`config.mk`:
```
export PLATFORM = asap7
export DESIGN_NAME = muldiv_unit_flat
export DESIGN_NICKNAME = d
export VERILOG_FILES = /design/src/rtl/muldiv_unit_pkg.sv /design/src/rtl/muldiv_unit_if.sv /design/src/rtl/muldiv_unit_step.sv /design/src/rtl/muldiv_unit.sv /design/src/flat_wrapper.sv
export SDC_FILE = /design/constraint.sdc
export NUM_CORES = 1
export LEC_CHECK = 0
export ABC_AREA = 0
export BUFFER_PORTS_ARGS = -buffer_cell BUFx2_ASAP7_75t_R
export CAP_MARGIN = 20
export CORE_AREA = 1 1 35.7 35.9
export CORNER = TC
export CTS_CLUSTER_SIZE = 24
export DETAILED_ROUTE_END_ITERATION = 8
export DIE_AREA = 0 0 36.7 36.9
export PLACE_DENSITY = 0.48
export SLEW_MARGIN = 20
export SYNTH_ARGS = -nofsm -noshare
export SYNTH_HDL_FRONTEND = slang
export SYNTH_SLANG_ARGS = --single-unit
```
`constraint.sdc`:
```
# times in ps, capacitances in fF
create_clock -name clk -period 550 [get_ports clk]
set_clock_uncertainty 20 [all_clocks]
set_input_delay 27.5 -clock clk [delete_from_list [all_inputs] [get_ports clk]]
set_output_delay 27.5 -clock clk [all_outputs]
set_load 2 [all_outputs]
```
`src/rtl/muldiv_unit_pkg.sv`:
```
// Shared types for the execute-stage multiply/divide unit.
//   md_op_t    : operation select (mult, multu, div, divu)
//   md_state_t : sequencing states of the iterative unit
package alu_package;

  typedef enum logic [1:0] {
    md_mult  = 2'd0,
    md_multu = 2'd1,
    md_div   = 2'd2,
    md_divu  = 2'd3
  } md_op_t;

  typedef enum logic [2:0] {
    IDLE,
    PREP,
    RUN,
    FIX,
    DONE
  } md_state_t;

  function automatic logic md_is_div(md_op_t op);
    return (op == md_div) || (op == md_divu);
  endfunction

  function automatic logic md_is_signed(md_op_t op);
    return (op == md_mult) || (op == md_div);
  endfunction

endpackage

```
`src/rtl/muldiv_unit_if.sv`:
```
// Issue/result bundle between the pipeline controller and muldiv_unit.
//   master (controller): drives start_valid, op, a, b, flush
//   slave  (unit)      : drives start_ready, busy, done, div_by_zero, hi, lo
interface muldiv_unit_if #(
  parameter int unsigned WIDTH = 32
);
  import alu_package::*;

  logic             start_valid;
  logic             start_ready;
  md_op_t           op;
  logic [WIDTH-1:0] a;
  logic [WIDTH-1:0] b;
  logic             flush;
  logic             busy;
  logic             done;
  logic             div_by_zero;
  logic [WIDTH-1:0] hi;
  logic [WIDTH-1:0] lo;

  modport master (
    output start_valid, op, a, b, flush,
    input  start_ready, busy, done, div_by_zero, hi, lo
  );

  modport slave (
    input  start_valid, op, a, b, flush,
    output start_ready, busy, done, div_by_zero, hi, lo
  );

endinterface

```
`src/rtl/muldiv_unit_step.sv`:
```
// One iteration of the magnitude multiply/divide, purely combinational.
//   i_is_div : 1 = restoring shift-subtract, 0 = radix-2 shift-add
//   i_acc    : mult {partial product, remaining multiplier bits}
//              div  {partial remainder, remaining dividend / quotient bits}
//   i_opnd   : multiplicand (mult) or divisor (div) magnitude
//   o_acc    : accumulator after this iteration
module muldiv_step #(
  parameter int unsigned WIDTH = 32
) (
  input  logic               i_is_div,
  input  logic [2*WIDTH-1:0] i_acc,
  input  logic [WIDTH-1:0]   i_opnd,
  output logic [2*WIDTH-1:0] o_acc
);

  logic [WIDTH:0] w_sum;
  logic [WIDTH:0] w_rem_sh;
  logic [WIDTH:0] w_diff;

  always_comb begin
    // Carry out of the add is kept as the new top bit before the right shift.
    w_sum    = {1'b0, i_acc[2*WIDTH-1:WIDTH]} + {1'b0, i_opnd};
    // Remainder shifted left with the next dividend bit; one extra bit so the
    // trial subtraction's borrow lands in bit WIDTH.
    w_rem_sh = i_acc[2*WIDTH-1:WIDTH-1];
    w_diff   = w_rem_sh - {1'b0, i_opnd};
    if (i_is_div) begin
      if (!w_diff[WIDTH]) begin
        o_acc = {w_diff[WIDTH-1:0], i_acc[WIDTH-2:0], 1'b1};
      end else begin
        o_acc = {w_rem_sh[WIDTH-1:0], i_acc[WIDTH-2:0], 1'b0};
      end
    end else if (i_acc[0]) begin
      o_acc = {w_sum, i_acc[WIDTH-1:1]};
    end else begin
      o_acc = {1'b0, i_acc[2*WIDTH-1:1]};
    end
  end

endmodule

```
`src/rtl/muldiv_unit.sv`:
```
// Iterative MIPS mult/multu/div/divu unit writing HI/LO.
//   clk, rst_n : rising-edge clock, asynchronous active-low reset
//   md (slave) : start_valid/start_ready issue handshake, op/a/b operands,
//                flush abort, busy, done pulse qualified by div_by_zero,
//                hi/lo result registers
// Latency is WIDTH+3 cycles from accept to done, or 2 for divide by zero.
module muldiv_unit
  import alu_package::*;
#(
  parameter int unsigned WIDTH = 32
) (
  input logic          clk,
  input logic          rst_n,
  muldiv_unit_if.slave md
);

  localparam int unsigned CW = $clog2(WIDTH);
  localparam logic [CW-1:0] CNT_LAST = CW'(WIDTH - 1);

  md_state_t          r_state;
  md_state_t          w_state_nxt;
  md_op_t             r_op;
  logic [WIDTH-1:0]   r_a;
  logic [WIDTH-1:0]   r_b;
  logic [WIDTH-1:0]   r_opnd;
  logic [WIDTH-1:0]   r_hi;
  logic [WIDTH-1:0]   r_lo;
  logic [2*WIDTH-1:0] r_acc;
  logic [CW-1:0]      r_cnt;
  logic               r_neg_lo;
  logic               r_neg_hi;
  logic               r_done;
  logic               r_dbz;

  logic               w_accept;
  logic               w_is_div;
  logic               w_signed;
  logic               w_b_zero;
  logic [WIDTH-1:0]   w_mag_a;
  logic [WIDTH-1:0]   w_mag_b;
  logic [2*WIDTH-1:0] w_acc_step;
  logic [2*WIDTH-1:0] w_prod;
  logic [WIDTH-1:0]   w_fix_hi;
  logic [WIDTH-1:0]   w_fix_lo;

  assign w_accept = md.start_valid && (r_state == IDLE) && !md.flush;
  assign w_is_div = md_is_div(r_op);
  assign w_signed = md_is_signed(r_op);
  assign w_b_zero = (r_b == '0);
  assign w_mag_a  = (w_signed && r_a[WIDTH-1]) ? -r_a : r_a;
  assign w_mag_b  = (w_signed && r_b[WIDTH-1]) ? -r_b : r_b;

  muldiv_step #(.WIDTH(WIDTH)) u_step (
    .i_is_div (w_is_div),
    .i_acc    (r_acc),
    .i_opnd   (r_opnd),
    .o_acc    (w_acc_step)
  );

  always_comb begin
    w_prod   = r_neg_lo ? -r_acc : r_acc;
    w_fix_hi = w_prod[2*WIDTH-1:WIDTH];
    w_fix_lo = w_prod[WIDTH-1:0];
    if (w_is_div) begin
      w_fix_lo = r_neg_lo ? -r_acc[WIDTH-1:0] : r_acc[WIDTH-1:0];
      w_fix_hi = r_neg_hi ? -r_acc[2*WIDTH-1:WIDTH] : r_acc[2*WIDTH-1:WIDTH];
    end
  end

  always_ff @(posedge clk or negedge rst_n) begin
    if (!rst_n) begin
      r_state <= IDLE;
    end else begin
      r_state <= w_state_nxt;
    end
  end

  always_comb begin
    w_state_nxt = r_state;
    case (r_state)
      IDLE:    if (w_accept) w_state_nxt = PREP;
      PREP:    w_state_nxt = (w_is_div && w_b_zero) ? DONE : RUN;
      RUN:     if (r_cnt == CNT_LAST) w_state_nxt = FIX;
      FIX:     w_state_nxt = DONE;
      DONE:    w_state_nxt = IDLE;
      default: w_state_nxt = IDLE;
    endcase
    if (md.flush && (r_state != IDLE)) begin
      w_state_nxt = IDLE;
    end
  end

  always_ff @(posedge clk or negedge rst_n) begin
    if (!rst_n) begin
      r_op     <= md_mult;
      r_a      <= '0;
      r_b      <= '0;
      r_opnd   <= '0;
      r_acc    <= '0;
      r_cnt    <= '0;
      r_neg_lo <= 1'b0;
      r_neg_hi <= 1'b0;
      r_hi     <= '0;
      r_lo     <= '0;
      r_done   <= 1'b0;
      r_dbz    <= 1'b0;
    end else begin
      if (w_accept) begin
        r_op <= md.op;
        r_a  <= md.a;
        r_b  <= md.b;
      end
      if (r_state == PREP) begin
        r_cnt    <= '0;
        r_neg_lo <= w_signed && (r_a[WIDTH-1] ^ r_b[WIDTH-1]);
        r_neg_hi <= w_signed && r_a[WIDTH-1];
        if (w_is_div) begin
          r_acc  <= {{WIDTH{1'b0}}, w_mag_a};
          r_opnd <= w_mag_b;
        end else begin
          r_acc  <= {{WIDTH{1'b0}}, w_mag_b};
          r_opnd <= w_mag_a;
        end
        if (w_is_div && w_b_zero && !md.flush) begin
          r_hi <= r_a;
          r_lo <= '1;
        end
      end
      if (r_state == RUN) begin
        r_acc <= w_acc_step;
        r_cnt <= (r_cnt == CNT_LAST) ? '0 : r_cnt + 1'b1;
      end
      if ((r_state == FIX) && !md.flush) begin
        r_hi <= w_fix_hi;
        r_lo <= w_fix_lo;
      end
      // Both flags are only ever high during DONE; a flush has already
      // redirected w_state_nxt away from DONE, suppressing them.
      r_done <= (w_state_nxt == DONE);
      r_dbz  <= (w_state_nxt == DONE) && (r_state == PREP);
    end
  end

  assign md.start_ready = (r_state == IDLE);
  assign md.busy        = (r_state != IDLE);
  assign md.done        = r_done;
  assign md.div_by_zero = r_dbz;
  assign md.hi          = r_hi;
  assign md.lo          = r_lo;

endmodule

```
`src/flat_wrapper.sv`:
```
// flat-port wrapper written by rule: the top's interface ports become plain ports
module muldiv_unit_flat import alu_package::*;
#(
  parameter int unsigned WIDTH = 32
)
  (clk, rst_n, md_start_valid, md_op, md_a, md_b, md_flush, md_start_ready, md_busy, md_done, md_div_by_zero, md_hi, md_lo);
  muldiv_unit_if #(.WIDTH(WIDTH)) md_i ();
  input logic clk;
  input logic rst_n;
  input wire logic [$bits(md_i.start_valid)-1:0] md_start_valid;
  input wire logic [$bits(md_i.op)-1:0] md_op;
  input wire logic [$bits(md_i.a)-1:0] md_a;
  input wire logic [$bits(md_i.b)-1:0] md_b;
  input wire logic [$bits(md_i.flush)-1:0] md_flush;
  output wire logic [$bits(md_i.start_ready)-1:0] md_start_ready;
  output wire logic [$bits(md_i.busy)-1:0] md_busy;
  output wire logic [$bits(md_i.done)-1:0] md_done;
  output wire logic [$bits(md_i.div_by_zero)-1:0] md_div_by_zero;
  output wire logic [$bits(md_i.hi)-1:0] md_hi;
  output wire logic [$bits(md_i.lo)-1:0] md_lo;
  assign md_i.start_valid = md_start_valid;
  assign md_i.op = md_op;
  assign md_i.a = md_a;
  assign md_i.b = md_b;
  assign md_i.flush = md_flush;
  assign md_start_ready = md_i.start_ready;
  assign md_busy = md_i.busy;
  assign md_done = md_i.done;
  assign md_div_by_zero = md_i.div_by_zero;
  assign md_hi = md_i.hi;
  assign md_lo = md_i.lo;
  muldiv_unit #(.WIDTH(WIDTH)) u_core (.clk(clk), .rst_n(rst_n), .md(md_i));
endmodule
```
==> flow_summary.toml, run 1 <==
[drt]
remaining_drc_errors = 0
routed_wl_mm = 10.2
routedWlPerCell_um = 3.05
vias_per_cell = 7.61
top_layer = "M6"
num_vias = 25400
drtIter0Drc = 712
wl_m2_mm = 4.23
ant_nets = 0
wl_m3_mm = 5.00
first_pass_iters = 4
dr_wl_m4_um = 811

[layout]
synthToLayoutAreaGrowth_pct = 18.2
nets = 3084
fillers = 5726
antenna_cells = 0
mostFrequentLayoutCell = "BUFx2"
final_cell_mix = "445 x BUFx2, 250 x AO21x1, 237 x DFFASRHQNx1, 237 x TIEHIx1, 196 x XNOR2x2"
final_layout_size_suffix_gt1_share_pct = 44.7

[clock_tree]
ctsLongestPathBuffers = 3
cts_sinks = 237
ctsResizeCount = 0
cts_tree = "done"
root_buffer = "BUFx8"
clk_pin_slew_ps = 18
clk_latency_ps = 91
htreeDepth = 1
cts_inserted_buffers = 17

[logic_synthesis]
ys_seq_area_share_pct = 28.9
ys_ff_latch = 237
synth_cell_types = 49
synth_cells = 2379
ys.flop_type = "DFFASRHQNx1"
syn_area_sq_um = 311
syn_avg_cell_area_sq_um = 0.131
async_flop_share_pct = 100
ys_warn_count = 1

[run]
cap_viol_max_count = 0

[sta]
setup_viol = 0
fmax_mhz = 1900
tightest_slew_ps = 219
hold_viol = 0
fin_crit_sh_pct = 95.9
rsz0062_at_grt = "no"
min_period_ps = 528
setup_tns_ps = 0
maxSlewViolCount = 0
slew_headroom_pct = 31.6

[power]
p_leak_nw = 289
p_int_w = 0.00246
ir_drop_uv = 3020
swShare_pct = 43.5
p_seq_share_pct = 22.6
power_frac_comb_pct = 67.3
switchingPower_w = 0.00190
powerDensity_nw_per_um2 = 11900
finalPower_w = 0.00436
clkPwrFrac_pct = 10.1

[critical_path]
cp.required_ps = 610
worst-path-max-fanout = 13
critPathLaunchType = "register"
worstPathArrival_ps = 588
endpoint_kind = "register"
crit_type = "reg -> reg"

[die]
coreArea_sq_um = 1200
die_area_sq_um = 1350
initial_core_util_pct = 26.0
io_pins = 138
num_rows = 128
fp.dieH_um = 36.9
die_w_um = 36.7

[placement]
hpwl_mm = 7.75
gp_congestion = 0.592
port_buffers = 137

[global_routing]
overflow = 0
track_usage_pct = 8.82
grt_pass1_wl_mm = 14.6
grt_pass1_vias = 22300
grt_max_degree = 129

[status]
status = "complete, no violations"

[worst_hold_path]
hold_class = "in -> async"
cell usage after synthesis (3+ instances only):
| cell type | number | area, sq um |
|---|---|---|
| MAJx2 | 32 | 4.20 |
| NOR3x1 | 6 | 0.962 |
| NAND3x1 | 4 | 0.642 |
| OR3x1 | 36 | 3.15 |
| OAI22x1 | 4 | 0.583 |
| AO22x1 | 10 | 1.31 |
| BUFx3 | 24 | 2.10 |
| AO21x1 | 250 | 21.9 |
| AO222x2 | 16 | 2.80 |
| BUFx2 | 152 | 11.1 |
| OAI21x1 | 34 | 3.97 |
| OA21x2 | 85 | 8.68 |
| OR5x1 | 3 | 0.350 |
| AND2x2 | 172 | 15.0 |
| AO32x1 | 17 | 1.98 |
| AOI221x1 | 8 | 1.63 |
| NOR2x1 | 114 | 9.97 |
| XNOR2x2 | 196 | 31.4 |
| OR2x2 | 52 | 4.55 |
| AND5x2 | 5 | 1.46 |
| BUFx6f | 3 | 0.437 |
| OA211x2 | 86 | 10.0 |
| AO211x2 | 6 | 1.40 |
| AOI211x1 | 7 | 1.22 |
| OA31x2 | 8 | 1.75 |
| XOR2x2 | 65 | 10.4 |
| XNOR2x1 | 21 | 3.67 |
| OA222x2 | 5 | 0.875 |
| OA22x2 | 23 | 3.35 |
| AND3x1 | 134 | 11.7 |
| AND4x1 | 47 | 4.80 |
| DFFASRHQNx1 | 237 | 89.8 |
| NAND2x1 | 149 | 13.0 |
| INVx1 | 196 | 8.57 |
| AOI21x1 | 77 | 8.98 |
| AO21x2 | 3 | 0.306 |
| AOI22x1 | 4 | 0.583 |
| AO221x1 | 57 | 8.31 |
| OR4x1 | 5 | 0.510 |
| AND5x1 | 14 | 1.63 |
registers in the layout, summed over array words and instances (netlist names):
register	cells
u_core.r_op	2
u_core.md.done	1
u_core.r_neg_hi	1
u_core.r_b	32
u_core.md.div_by_zero	1
u_core.r_opnd	32
u_core.r_state	2
u_core.md.hi	32
u_core.r_cnt	5
u_core.r_neg_lo	1
u_core.r_acc	64
u_core.r_a	32
u_core.md.lo	32
final timing paths:
path | from | to | slack, ps | depth (start not counted)
worst min register to register | u_core.md.hi[24]$_DFFE_PN0P_ | u_core.md.hi[24]$_DFFE_PN0P_ | 40 | 1
worst min-delay path | rst_n | u_core.r_acc[63]$_DFFE_PN0P_ | 5 | 5
worst max register to register | u_core.r_opnd[0]$_DFFE_PN0P_ | u_core.r_acc[36]$_DFFE_PN0P_ | 22 | 13
max in group asynchronous | rst_n | u_core.r_b[3]$_DFFE_PN0P_ | 287 | 7
worst max-delay path | u_core.r_opnd[0]$_DFFE_PN0P_ | u_core.r_acc[36]$_DFFE_PN0P_ | 22 | 13
min in group clk | md_b[19] | u_core.r_b[19]$_DFFE_PN0P_ | 6 | 6
what timing repair did:
item / CTS / global route
hold buffers: 306 / 0
setup buffers: 0 / 0
endpoints found under the setup margin: 0 / 0
endpoints found under the hold margin: 217 / 0
power groups by stage:
stage	clock network (W)	registers, W	logic, W
after floorplan	0	0.000900	0.00245
after global placement	0	0.00100	0.00287
after detailed placement	0	0.00100	0.00287
after CTS	0.000444	0.000993	0.00293
after global routing	0.000462	0.00101	0.00306
final	0.000440	0.000988	0.00294
cell families after synthesis:
kind of cell,synth area share (%)
compound gates,25.8
xor+xnor,14.6
fa+ha+maj,1.48
buf+inv,7.19
flops,28.9
other cells,0.0141
simple gates,22.0
area by class of cell:
cell class	instances	area, sq um	share of cell area, %
Clock buffer	24	5.99	1.63
Multi-Input combinational cell	1764	199	54.1
Tap cell	321	9.36	2.55
Timing Repair Buffer	558	43.9	12.0
Inverter	197	8.68	2.36
Sequential cell	237	89.8	24.4
Tie cell	237	10.4	2.82
Clock inverter	4	0.583	0.159
per-stage QoR:
stage | setup slack (ps) | util (%) | instance area (sq um) | hold slack (ps) | instances
floorplan | 71.8 | - | 321 | -13.7 | 2615
global placement | 34.0 | 28.2 | 338 | 11.0 | 3006
detailed placement | 33.3 | 28.2 | 338 | 12.1 | 3006
CTS | 29.7 | 30.6 | 367 | 0.104 | 3340
global route | 12.2 | 30.7 | 368 | 0.251 | 3342
finish | 22.5 | 30.7 | 368 | 5.45 | 3342
metal layers:
layer	global-route usage, %	up-vias
M7	0	-
M3	18.2	1273
M4	2.17	125
M2	21.4	14800
M1	-	9225
M5	1.05	4
M6	0	0
critical path, cell delays in order (launching register included):
cell	delay, ps
DFFASRHQNx1	62
INVx1	23
AND2x2	27
FAx1	25
MAJx2	41
OA211x2	35
OR2x6	29
AO211x2	32
AOI211x1	25
XNOR2x2	57
BUFx3	38
AND2x2	32
XNOR2x1	19
AO222x2	42
No activity file was read; power rests on OpenSTA's default activity.
==> inputs of run 2 (changes only) <==
- CORE_AREA: 1 1 35.7 35.9 -> 1 1 36.4 36.6
- DIE_AREA: 0 0 36.7 36.9 -> 0 0 37.4 37.6
- SYNTH_HIERARCHICAL: unset -> 1
- SYNTH_MINIMUM_KEEP_SIZE: unset -> 0
==> flow_summary.toml, run 2 <==
[logic_synthesis]
ys_ff_latch = 237
syn_avg_cell_area_sq_um = 0.129
yosysTopAreaCell = "DFFASRHQNx1"
ys.flop_type = "DFFASRHQNx1"
synth_cells = 2508
synthSimpleGateAreaFrac_pct = 22.2
yosys-top-cells-count = "316 x AO21x1, 247 x INVx1, 237 x DFFASRHQNx1"
synth-xor-area-share_pct = 14.2
async_flop_share_pct = 100
syn_area_sq_um = 323
ys_seq_area_share_pct = 27.8
synth_comb_area_leader = "compound AO/OA/AOI/OAI gates"
synth-adder-area-share_pct = 2.48
synth_compound_area_share_pct = 25.6
synth_cell_types = 54
ys_warn_count = 34
yosysMostFrequentCell = "AO21x1"
synth_area_leaders = "DFFASRHQNx1 28%, XNOR2x2 11%, AO21x1 8.5%, AND2x2 6.1%, AND3x1 3.5%"
synth_top_area_share_pct = 27.8

[power]
p_leak_nw = 277
ir_drop_uv = 5400
powerDensity_nw_per_um2 = 16100

[critical_path]
reg2reg_from = "u_core/r_opnd[1]$_DFFE_PN0P_"
slowest_delay_ps = 64
worstPathArrival_ps = 593
critical-path-top-delay-family = "compound AO/OA/AOI/OAI gates"
reg2reg_slack_ps = 14
reg2reg_depth = 13
cpMaxStageDelayCell = "DFFASRHQNx1"
endpoint_kind = "register"
crit_type = "reg -> reg"
cp.required_ps = 608
path_buf_inv = 2
r2r_end = "u_core/r_acc[59]$_DFFE_PN0P_"
worst-path-max-fanout = 6
cp_cell_sequence = "INVx1 -> FAx1 -> INVx1 -> MAJx2 -> OA211x2 -> OR3x1 -> AO221x1 -> AO21x1 -> AO221x1 -> XNOR2x2 -> AND4x1 -> AOI211x1 -> AO22x1"
critPathLaunchType = "register"

[drt]
routed_wl_mm = 10.8
drtIter0Drc = 627
remaining_drc_errors = 0
routedWlPerCell_um = 3.13
first_pass_iters = 4
vias_per_cell = 7.83
ant_nets = 0
num_vias = 27000

[clock_tree]
cts_tree = "done"
htreeDepth = 1
cts_inserted_buffers = 16
ctsLongestPathBuffers = 3
clk_pin_slew_ps = 18
clk_latency_ps = 90
root_buffer = "BUFx8"
cts_sinks = 237

[layout]
synthToLayoutAreaGrowth_pct = 16.6
fillers = 6034
antenna_cells = 0
finalNonFillerCells = 3451
largest_register_ffs = 64
fin_util_pct = 30.1
nets = 3186
mostFrequentLayoutCell = "BUFx2"
final_cell_mix = "401 x BUFx2, 316 x AO21x1, 245 x INVx1"
largest-register = "u_core/r_acc"
final_layout_size_suffix_gt1_share_pct = 43.1

[sta]
tightest_slew_ps = 260
fmax_mhz = 1870
worst_hold_slack_ps = 2.88
fin_crit_sh_pct = 97.4
hold_viol = 0
setup_tns_ps = 0
setup_viol = 0
maxSlewViolCount = 0
slew_headroom_pct = 18.9
min_period_ps = 536
rsz0062_at_grt = "no"

[placement]
port_buffers = 137
hpwl_mm = 8.45
place_inst = 3154
gp_congestion = 0.603

[die]
io_pins = 138
initial_core_util_pct = 25.8
num_rows = 131
die_w_um = 37.4
fp.dieH_um = 37.6
die_area_sq_um = 1410
coreArea_sq_um = 1250

[global_routing]
grt_pass1_wl_mm = 15.1
grt_pass1_vias = 23000
track_usage_pct = 8.90
grt_max_degree = 84
overflow = 0

[worst_hold_path]
hold_class = "in -> async"

[status]
status = "complete, no violations"

[run]
cap_viol_max_count = 0
-- run 2: power breakdown --
group / leakage [nW] / total, W / internal [W] / switching (W)
Sequential: 40.8 / 0.00117 / 0.000841 / 0.000328
Clock: 9.44 / 0.000423 / 0.000227 / 0.000196
Combinational: 227 / 0.00446 / 0.00229 / 0.00217
Total: 277 / 0.00606 / 0.00336 / 0.00269
-- run 2: worst max path at each step --
| stage | cells after the start | start | end |
|---|---|---|---|
| CTS | 16 | u_core/r_acc[31]$_DFFE_PN0P_ | u_core/r_acc[36]$_DFFE_PN0P_ |
| floorplan | 16 | u_core/r_acc[32]$_DFFE_PN0P_ | u_core/r_acc[43]$_DFFE_PN0P_ |
| detailed placement | 14 | u_core/r_acc[32]$_DFFE_PN0P_ | u_core/r_acc[60]$_DFFE_PN0P_ |
| global route | 13 | u_core/r_opnd[1]$_DFFE_PN0P_ | u_core/r_acc[59]$_DFFE_PN0P_ |
| finish | 13 | u_core/r_opnd[1]$_DFFE_PN0P_ | u_core/r_acc[59]$_DFFE_PN0P_ |
| global placement | 14 | u_core/r_acc[32]$_DFFE_PN0P_ | u_core/r_acc[60]$_DFFE_PN0P_ |
-- run 2: timing repair --
item,CTS,global route
setup endpoints to repair,5,15
hold buffers,262,1
pin swaps,1,3
endpoints found under the hold margin,175,11
setup buffers,0,5
gates resized for setup,1,1
-- run 2: metal layers --
metal | vias to the layer above | global-route usage [%] | wire [um]
M1 | 9697 | - | -
M2 | 15700 | 22.6 | 4690
M3 | 1448 | 17.3 | 5000
M4 | 126 | 2.71 | 987
M5 | 0 | 0.776 | 138
M6 | 0 | 0 | 0
M7 | - | 0 | 0
-- run 2: stage by stage --
| step | worst slack [ps] | power [W] | instance area, sq um |
|---|---|---|---|
| finish | 14.4 | 0.00606 | 377 |
| global route | 0.174 | 0.00626 | 377 |
| CTS | 4.75 | 0.00602 | 376 |
| detailed placement | -12.0 | 0.00551 | 351 |
| global placement | -9.24 | 0.00551 | 351 |
| floorplan | 19.9 | 0.00473 | 334 |
-- run 2: cell type report --
class	instances	area (sq um)	share of cell area, %
Clock buffer	23	5.92	1.57
Multi-Input combinational cell	1847	209	55.4
Timing Repair Buffer	526	41.4	11.0
Tap cell	328	9.56	2.54
Inverter	249	11.0	2.91
Tie cell	237	10.4	2.75
Clock inverter	4	0.306	0.0812
Sequential cell	237	89.8	23.8
-- run 2: cell families (layout without fill, tap and decap cells) --
| family | Yosys count | after routing |
|---|---|---|
| and+or+nand+nor | 775 | 775 |
| AOI/OAI and AO/OA | 726 | 726 |
| buffers and inverters | 423 | 802 |
| xor gates and xnor gates | 286 | 286 |
| DFF | 237 | 237 |
| adders and majority gates | 60 | 60 |
| other | 1 | 237 |
-- run 2: worst reg2reg max path, stage delays in order, from the launching register on --
cell         delay [ps]
DFFASRHQNx1          64
INVx1                36
FAx1                 46
INVx1                18
MAJx2                34
OA211x2              36
OR3x1                41
AO221x1              47
AO21x1               35
AO221x1              39
XNOR2x2              35
AND4x1               33
AOI211x1             12
AO22x1               31
==> inputs of run 3 (changes only) <==
- CORE_AREA: 1 1 36.4 36.6 -> 2.5 2.5 37.9 38.1
- DIE_AREA: 0 0 37.4 37.6 -> 0 0 40.4 40.6
- clock period: 550 -> 610 ps (I/O delays scaled with it)
==> flow_summary.toml, run 3 (synthesized netlist as in run 2, its figures left out) <==
[status]
status = "complete, no violations"

[drt]
ant_nets = 0
remaining_drc_errors = 0
routedWlPerCell_um = 3.22
drtIter0Drc = 736
num_vias = 26600
dr_wl_m4_um = 960
wl_m2_mm = 4.49
first_pass_iters = 4
wl_m3_mm = 5.30
vias_per_cell = 7.84
routed_wl_mm = 10.9

[layout]
largest-register = "u_core/r_acc"
mostFrequentLayoutCell = "BUFx2"
final_cell_mix = "396 x BUFx2, 316 x AO21x1, 245 x INVx1"
synthToLayoutAreaGrowth_pct = 15.3
finalNonFillerCells = 3398
fillers = 5984
nets = 3132
final_layout_size_suffix_gt1_share_pct = 42.1
fin_area_sq_um = 373
antenna_cells = 0
largest_register_ffs = 64
fin_util_pct = 29.9

[worst_hold_path]
hold_class = "in -> reg"

[die]
num_rows = 131
die_w_um = 40.4
initial_core_util_pct = 25.9
io_pins = 138
die_area_sq_um = 1640
fp.dieH_um = 40.6
coreArea_sq_um = 1250

[clock_tree]
ctsLongestPathBuffers = 3
root_buffer = "BUFx8"
clk_latency_ps = 90
cts_setup_buffers = 0
htreeDepth = 1
cts_inserted_buffers = 16
clk_pin_slew_ps = 18
cts_tree = "done"
cts_sinks = 237

[global_routing]
grt_pass1_wl_mm = 15.2
grt_max_degree = 123
grt_pass1_vias = 22500
track_usage_pct = 7.60
overflow = 0

[critical_path]
crit_path_end = "u_core/r_acc[60]$_DFFE_PN0P_"
critPathLaunchType = "register"
worstPathArrival_ps = 633
r2r_end = "u_core/r_acc[60]$_DFFE_PN0P_"
worst-path-max-fanout = 11
reg2reg_slack_ps = 25
reg2reg_from = "u_core/r_acc[31]$_DFFE_PN0P_"
crit_type = "reg -> reg"
cp.required_ps = 658
endpoint_kind = "register"
reg2reg_depth = 15
worstSetupStartpoint = "u_core/r_acc[31]$_DFFE_PN0P_"

[sta]
rsz0062_at_grt = "no"
setup_viol = 0
setup_tns_ps = 0
tightest_slew_ps = 246
maxSlewViolCount = 0
fmax_mhz = 1710
fin_crit_sh_pct = 96.0
slew_headroom_pct = 23.2
min_period_ps = 585
hold_viol = 0

[placement]
hpwl_mm = 8.59
gp_congestion = 0.612
detailed_place.area_sq_um = 347
place_inst = 3109
port_buffers = 137

[run]
cap_viol_max_count = 0

[power]
finalPower_w = 0.00542
p_leak_nw = 271
ir_drop_uv = 2950
powerDensity_nw_per_um2 = 14500
[run 3: per-stage QoR]
stage	hold slack [ps]	worst slack (ps)
2_1_floorplan	-10.7	79.9
3_3_place_gp	20.2	21.0
3_5_place_dp	21.5	20.7
4_1_cts	2.55	11.2
5_1_grt	6.69	7.24
6_report	9.87	24.6
[run 3: worst min path at each step]
stage / depth (start not counted) / from / end
floorplan: 0 / rst_n / u_core/md.div_by_zero$_DFF_PN0_
global placement: 1 / rst_n / u_core/r_b[3]$_DFFE_PN0P_
CTS: 4 / md_start_valid / u_core/r_a[4]$_DFFE_PN0P_
global route: 6 / md_b[23] / u_core/r_b[23]$_DFFE_PN0P_
detailed placement: 1 / rst_n / u_core/r_b[3]$_DFFE_PN0P_
finish: 4 / md_start_valid / u_core/r_a[4]$_DFFE_PN0P_
[run 3: area by class of cell]
cell class / count / area [sq um] / area share (%)
Clock buffer: 20 / 5.60 / 1.50
Clock inverter: 8 / 1.25 / 0.336
Inverter: 249 / 11.0 / 2.94
Multi-Input combinational cell: 1847 / 209 / 56.0
Sequential cell: 237 / 89.8 / 24.1
Tap cell: 328 / 9.56 / 2.57
Tie cell: 237 / 10.4 / 2.78
Timing Repair Buffer: 472 / 36.6 / 9.81
[run 3: repair_timing]
item,in CTS,in global routing
hold endpoints to repair,177,0
endpoints found under the setup margin,0,3
hold buffers,260,0
gates resized for setup,0,1
[run 3: power by group]
| part | internal, W | switching [W] | total [W] |
|---|---|---|---|
| Combinational | 0.00202 | 0.00194 | 0.00396 |
| Clock | 0.000202 | 0.000192 | 0.000395 |
| Sequential | 0.000757 | 0.000303 | 0.00106 |
| Total | 0.00298 | 0.00244 | 0.00542 |
[run 3: layer usage]
| metal | up-vias | GRT usage [%] | part of all wire, % |
|---|---|---|---|
| M1 | 9592 | - | - |
| M4 | 132 | 2.20 | 8.8 |
| M7 | - | 0 | 0 |
| M2 | 15500 | 18.3 | 41 |
| M5 | 0 | 0.859 | 1.7 |
| M6 | 0 | 0 | 0 |
| M3 | 1409 | 15.4 | 48 |
[run 3: critical path, cell delays in order, from the launching register on]
cell         delay, ps
DFFASRHQNx1         63
INVx1               20
INVx1               20
AND2x2              27
FAx1                30
INVx1               18
MAJx2               33
AO211x2             26
OA211x2             40
OAI21x1             34
AOI21x1             37
AO21x2              51
NAND2x1             53
OA21x2              38
OA31x2              25
AO22x1              23
